**config.mk**
```make
export PLATFORM = asap7
export DESIGN_NAME = sar_search
export DESIGN_NICKNAME = d
export VERILOG_FILES = /design/src/rtl/sar_pkg.sv /design/src/rtl/sar_midpoint.sv /design/src/rtl/sar_search.sv
export SDC_FILE = /design/constraint.sdc
export NUM_CORES = 1
export LEC_CHECK = 0
export ABC_AREA = 1
export BUFFER_PORTS_ARGS = -buffer_cell BUFx4_ASAP7_75t_R
export CAP_MARGIN = 20
export CORE_MARGIN = 1.5
export CORE_UTILIZATION = 25
export CORNER = TC
export CTS_BUF_LIST = BUFx4_ASAP7_75t_R BUFx8_ASAP7_75t_R
export CTS_CLUSTER_DIAMETER = 40
export DETAILED_ROUTE_END_ITERATION = 7
export PLACE_DENSITY = 0.46
export SYNTH_ARGS = -nofsm -noshare
export SYNTH_HDL_FRONTEND = slang
export SYNTH_HIERARCHICAL = 1
export SYNTH_MINIMUM_KEEP_SIZE = 0
export SYNTH_SLANG_ARGS = --single-unit
```
**constraint.sdc**
```tcl
# times in ps, capacitances in fF
create_clock -name clk -period 1490 [get_ports clk]
set_input_delay 447 -clock clk [delete_from_list [all_inputs] [get_ports clk]]
set_output_delay 447 -clock clk [all_outputs]
set_load 1 [all_outputs]
```
**src/rtl/sar_pkg.sv**
```systemverilog
// Shared types for the successive-approximation search controller.
// Holds the FSM state enum, comparator flag bundle and flag check helper.
package sar_pkg;

    typedef enum logic [1:0] {
        IDLE  = 2'd0,
        PROBE = 2'd1,
        DONE  = 2'd2
    } sar_state_t;

    typedef struct packed {
        logic equal;
        logic a_gt_b;
        logic b_gt_a;
    } cmp_flags_t;

    // Exactly one flag set: odd parity rules out 0 and 2 set, the AND rules out 3.
    function automatic logic flags_onehot(input cmp_flags_t f);
        return (f.equal ^ f.a_gt_b ^ f.b_gt_a) &&
               !(f.equal & f.a_gt_b & f.b_gt_a);
    endfunction

endpackage

```
**src/rtl/sar_midpoint.sv**
```systemverilog
// Combinational midpoint of an unsigned search interval.
// Ports: lo, hi (N+1 bits) in; mid = lo + ((hi - lo) >> 1), truncated to N bits, out.
module sar_midpoint
    import sar_pkg::*;
#(
    parameter int N = 4
) (
    input  logic [N:0]   lo,
    input  logic [N:0]   hi,
    output logic [N-1:0] mid
);

    logic [N:0] span;

    // Only meaningful when lo <= hi; the caller ignores mid otherwise.
    assign span = hi - lo;
    assign mid  = N'(lo + (span >> 1));

endmodule

```
**src/rtl/sar_search.sv**
```systemverilog
// Successive-approximation search controller driving a magnitude comparator.
// Ports: clk, rst, start, equal/a_gt_b/b_gt_a in; guess, busy, done, found, error, result, probes out.
module sar_search
    import sar_pkg::*;
#(
    parameter int N  = 4,
    parameter int PW = $clog2(N + 2)
) (
    input  logic          clk,
    input  logic          rst,
    input  logic          start,
    input  logic          equal,
    input  logic          a_gt_b,
    input  logic          b_gt_a,
    output logic [N-1:0]  guess,
    output logic          busy,
    output logic          done,
    output logic          found,
    output logic          error,
    output logic [N-1:0]  result,
    output logic [PW-1:0] probes
);

    localparam logic [N:0]    HI_INIT = {1'b0, {N{1'b1}}};
    localparam logic [N-1:0]  G_MAX   = {N{1'b1}};
    localparam logic [PW-1:0] P_LIMIT = PW'(N + 1);

    sar_state_t    state_q, state_d;
    logic [N:0]    lo_q, lo_d;
    logic [N:0]    hi_q, hi_d;
    logic [N-1:0]  guess_q, guess_d;
    logic [PW-1:0] probes_q, probes_d;
    logic          found_q, found_d;
    logic          error_q, error_d;
    logic [N-1:0]  result_q, result_d;

    cmp_flags_t    flags;
    logic [N:0]    g_ext;
    logic [N-1:0]  mid;

    assign flags = '{equal: equal, a_gt_b: a_gt_b, b_gt_a: b_gt_a};
    assign g_ext = {1'b0, guess_q};

    // Interval update kept separate so the midpoint sees the new bounds.
    always_comb begin
        lo_d = lo_q;
        hi_d = hi_q;
        if (state_q == IDLE && start) begin
            lo_d = '0;
            hi_d = HI_INIT;
        end else if (state_q == PROBE && flags_onehot(flags)) begin
            if (flags.a_gt_b && guess_q != '0)
                hi_d = g_ext - 1'b1;
            if (flags.b_gt_a && guess_q != G_MAX)
                lo_d = g_ext + 1'b1;
        end
    end

    sar_midpoint #(.N(N)) u_mid (
        .lo  (lo_d),
        .hi  (hi_d),
        .mid (mid)
    );

    always_comb begin
        state_d  = state_q;
        guess_d  = guess_q;
        probes_d = probes_q;
        found_d  = found_q;
        error_d  = error_q;
        result_d = result_q;
        unique case (state_q)
            IDLE: begin
                if (start) begin
                    guess_d  = mid;
                    probes_d = '0;
                    found_d  = 1'b0;
                    error_d  = 1'b0;
                    result_d = '0;
                    state_d  = PROBE;
                end
            end
            PROBE: begin
                probes_d = probes_q + PW'(1);
                if (!flags_onehot(flags)) begin
                    error_d = 1'b1;
                    state_d = DONE;
                end else if (flags.equal) begin
                    found_d  = 1'b1;
                    result_d = guess_q;
                    state_d  = DONE;
                end else if (flags.a_gt_b && guess_q == '0) begin
                    state_d = DONE;
                end else if (flags.b_gt_a && guess_q == G_MAX) begin
                    state_d = DONE;
                end else if (lo_d > hi_d) begin
                    state_d = DONE;
                end else if (probes_d == P_LIMIT) begin
                    // Safety bound against an inconsistent comparator.
                    state_d = DONE;
                end else begin
                    guess_d = mid;
                end
            end
            DONE: begin
                state_d = IDLE;
            end
            default: begin
                state_d = IDLE;
            end
        endcase
    end

    always_ff @(posedge clk) begin
        if (rst) begin
            state_q  <= IDLE;
            lo_q     <= '0;
            hi_q     <= '0;
            guess_q  <= '0;
            probes_q <= '0;
            found_q  <= 1'b0;
            error_q  <= 1'b0;
            result_q <= '0;
        end else begin
            state_q  <= state_d;
            lo_q     <= lo_d;
            hi_q     <= hi_d;
            guess_q  <= guess_d;
            probes_q <= probes_d;
            found_q  <= found_d;
            error_q  <= error_d;
            result_q <= result_d;
        end
    end

    assign guess  = guess_q;
    assign busy   = (state_q == PROBE);
    assign done   = (state_q == DONE);
    assign found  = found_q;
    assign error  = error_q;
    assign result = result_q;
    assign probes = probes_q;

endmodule

```
==> reports/results.ini <==
[sta]
final_max_slew_viol_count=0
finalSetupViolations=0
rsz0062_at_grt=no
hold_slack_ps=61.42
worstMarginPinSlew_ps=133.8
finalHoldViolations=0
slew-limit-headroom=0.5818
tns_ps=0
timing.fmax_mhz=989.2
post-route-period-util=0.6785
finClkSkew_ps=3.485
layout_min_cycle_time_ps=1011

[place]
place.gp.congestion=0.5271
dp_hpwl_um=466.4
dpl_cell_area_um2=31.24
dp_cells=332
port_buffers=20

[job]
drv_cap=0

[global_route]
overflow=0
grt_busiest_layer=M2
m4_usage=0.01071
grt_pass1_vias=1790
gr-usage-m3=0.07449
grt_pass1_wl_um=928
track_usage=0.04047
grt_max_degree=16
use_m2=0.09908

[worst_setup_path]
worst_path_max_delay_cell=FAx1
r2r_setup_slack_ps=819
slowest_delay_ps=78
cp.required_ps=1533
cpMostUsedCell=INVx1
worstSetupStartpointType=primary input
path_delay_family=adder cells
rr_worst_depth=20
arrival_ps=1054
crit_fanout=12
crit_type=primary input to register
path_cells=BUFx4 > INVx1 > NAND2x1 > NAND2x1 > AOI21x1 > INVx1 > OR3x1 > NAND2x1 > INVx1 > INVx1 > NOR2x1 > FAx1 > INVx1 > FAx1 > FAx1 > FAx1 > XOR2x1 > NAND2x1 > NAND3x1 > NAND2x2 > NAND3x1 > AOI21x1
crit_path_end_kind=register
path_buf_inv=6
path_depth=22

[clocking]
cts_buffers=3
clock-sinks=25
h-tree-depth=1
hold_buffers=0
root_buffer=BUFx4
tritoncts=built
clk_latency_ps=56
path_clk_slew_ps=29
postCtsSetupBuffers=0
cts_buffer_depth=2
post_cts_resized=0

[synthesis]
netlist_area_um2=27.72
yosysSeqAreaShare=0.2630
synth.distinct_cells=31
synth_nets=253
netlist_top_cells_area=DFFHQNx1, NOR2x1, AOI21x1
synth_top_area_share=0.2630
yosysWarnings=33
synth-seq-cells=25
synth_area_leader_cell=DFFHQNx1
avgSynthCellArea_um2=0.1145
synth_cells=242

[floorplanning]
boundaryPins=21
dieArea_um2=183.0
die-height_um=13.53
die_w_um=13.53
initial_core_util=0.2579
row_count=38
coreArea_um2=107.5

[final_layout]
ff_latch_area_um2=7.290
fin_nets=272
synthToLayoutAreaGrowth_pct=14.15
multiInputGateArea_um2=17.28
layout-drive-gt1-share=0.2231
final_cells=336
fin_area_um2=31.64
diodes=0
fillCellCount=515

[detailed_routing]
vias_per_cell=5.652
vias=1899
drtIter0Drc=33
routedWlPerCell_um=1.741
routed_wl_um=585
first_pass_iters=3
ant_nets=0
drc=0

[power]
p_leak_nw=27.04
p_per_area_nw_per_um2=1727
power_mw=0.05463
irDropWorstVdd_mv=0.5175

[hold_path]
hold_depth=1
hold_class=register to register

[status]
status=complete, no violations

[path summary, 6_finish.rpt]
path | start | endpoint
worst min register to register | probes[2] | probes[2]
worst max register to register | state_q[0] | guess[3]
worst min-delay path | probes[2] | probes[2]
worst max-delay path | b_gt_a | guess[3]
[flip-flops by register name, indices dropped and copies added, names as in the netlist]
register,count
error,1
found,1
guess,4
hi_q,5
lo_q,5
probes,3
result,4
state_q,2
[cells in the mapped netlist]
master / count
AND2x2: 14
AND2x4: 1
AND3x1: 9
AND3x2: 1
AO21x1: 5
AO22x1: 3
AO32x1: 2
AOI21x1: 20
BUFx2: 1
BUFx4: 1
BUFx5: 1
BUFx6f: 3
DFFHQNx1: 25
FAx1: 5
INVx1: 51
INVx2: 2
INVx3: 1
NAND2x1: 18
NAND2x2: 3
NAND3x1: 8
NOR2x1: 30
NOR2x2: 1
OA211x2: 2
OA21x2: 4
OAI21x1: 20
OAI22x1: 1
OR3x1: 3
XNOR2x1: 1
XNOR2x2: 1
XOR2x1: 1
XOR2x2: 4
[metal layers]
metal	wire length [um]	vias up
M3	271	57
M7	0	-
M5	17	0
M1	-	775
M2	269	1053
M6	0	0
M4	26	14
[report_power, final]
group | internal (mW) | leakage, nW | switching [mW]
clock | 0.00402 | 0.460 | 0.00681
sequential | 0.0215 | 5.54 | 0.00124
combinational | 0.00787 | 21.0 | 0.0132
[cells by family after synthesis]
logic type | share of synthesized area
buffers and inverters | 0.1136
flip-flops | 0.2630
AO/OA/AOI/OAI | 0.2351
adder cells (fa/ha/maj) | 0.03682
AND/OR/NAND/NOR | 0.3098
XOR/XNOR | 0.04156
[cells in the final DEF, fill, tap and decap left out, types with 2 or more instances in the layout]
cell type,instances
INVx1,51
NOR2x1,30
DFFHQNx1,25
BUFx4,23
AOI21x1,20
OAI21x1,20
NAND2x1,18
AND2x2,14
AND3x1,9
NAND3x1,8
AO21x1,5
FAx1,5
OA21x2,4
XOR2x2,4
NAND2x2,3
OR3x1,3
AO22x1,3
INVx2,2
OA211x2,2
AO32x1,2
[metrics by stage]
stage | util | worst slack [ps]
floorplan | - | 520.4
global placement | 0.2907 | 421.4
detailed placement | 0.2907 | 414.0
CTS | 0.2944 | 478.5
global route | 0.2944 | 450.0
finish | 0.2944 | 479.1
[layout make-up]
type                            instances  share of cell area
Clock inverter                          1            0.002765
Timing Repair Buffer                   20             0.06452
Tap cell                               76             0.07005
Clock buffer                            3            0.009677
Multi-Input combinational cell        157              0.5461
Inverter                               54             0.07650
Sequential cell                        25              0.2304
No activity file was read; power rests on OpenSTA's default activity.
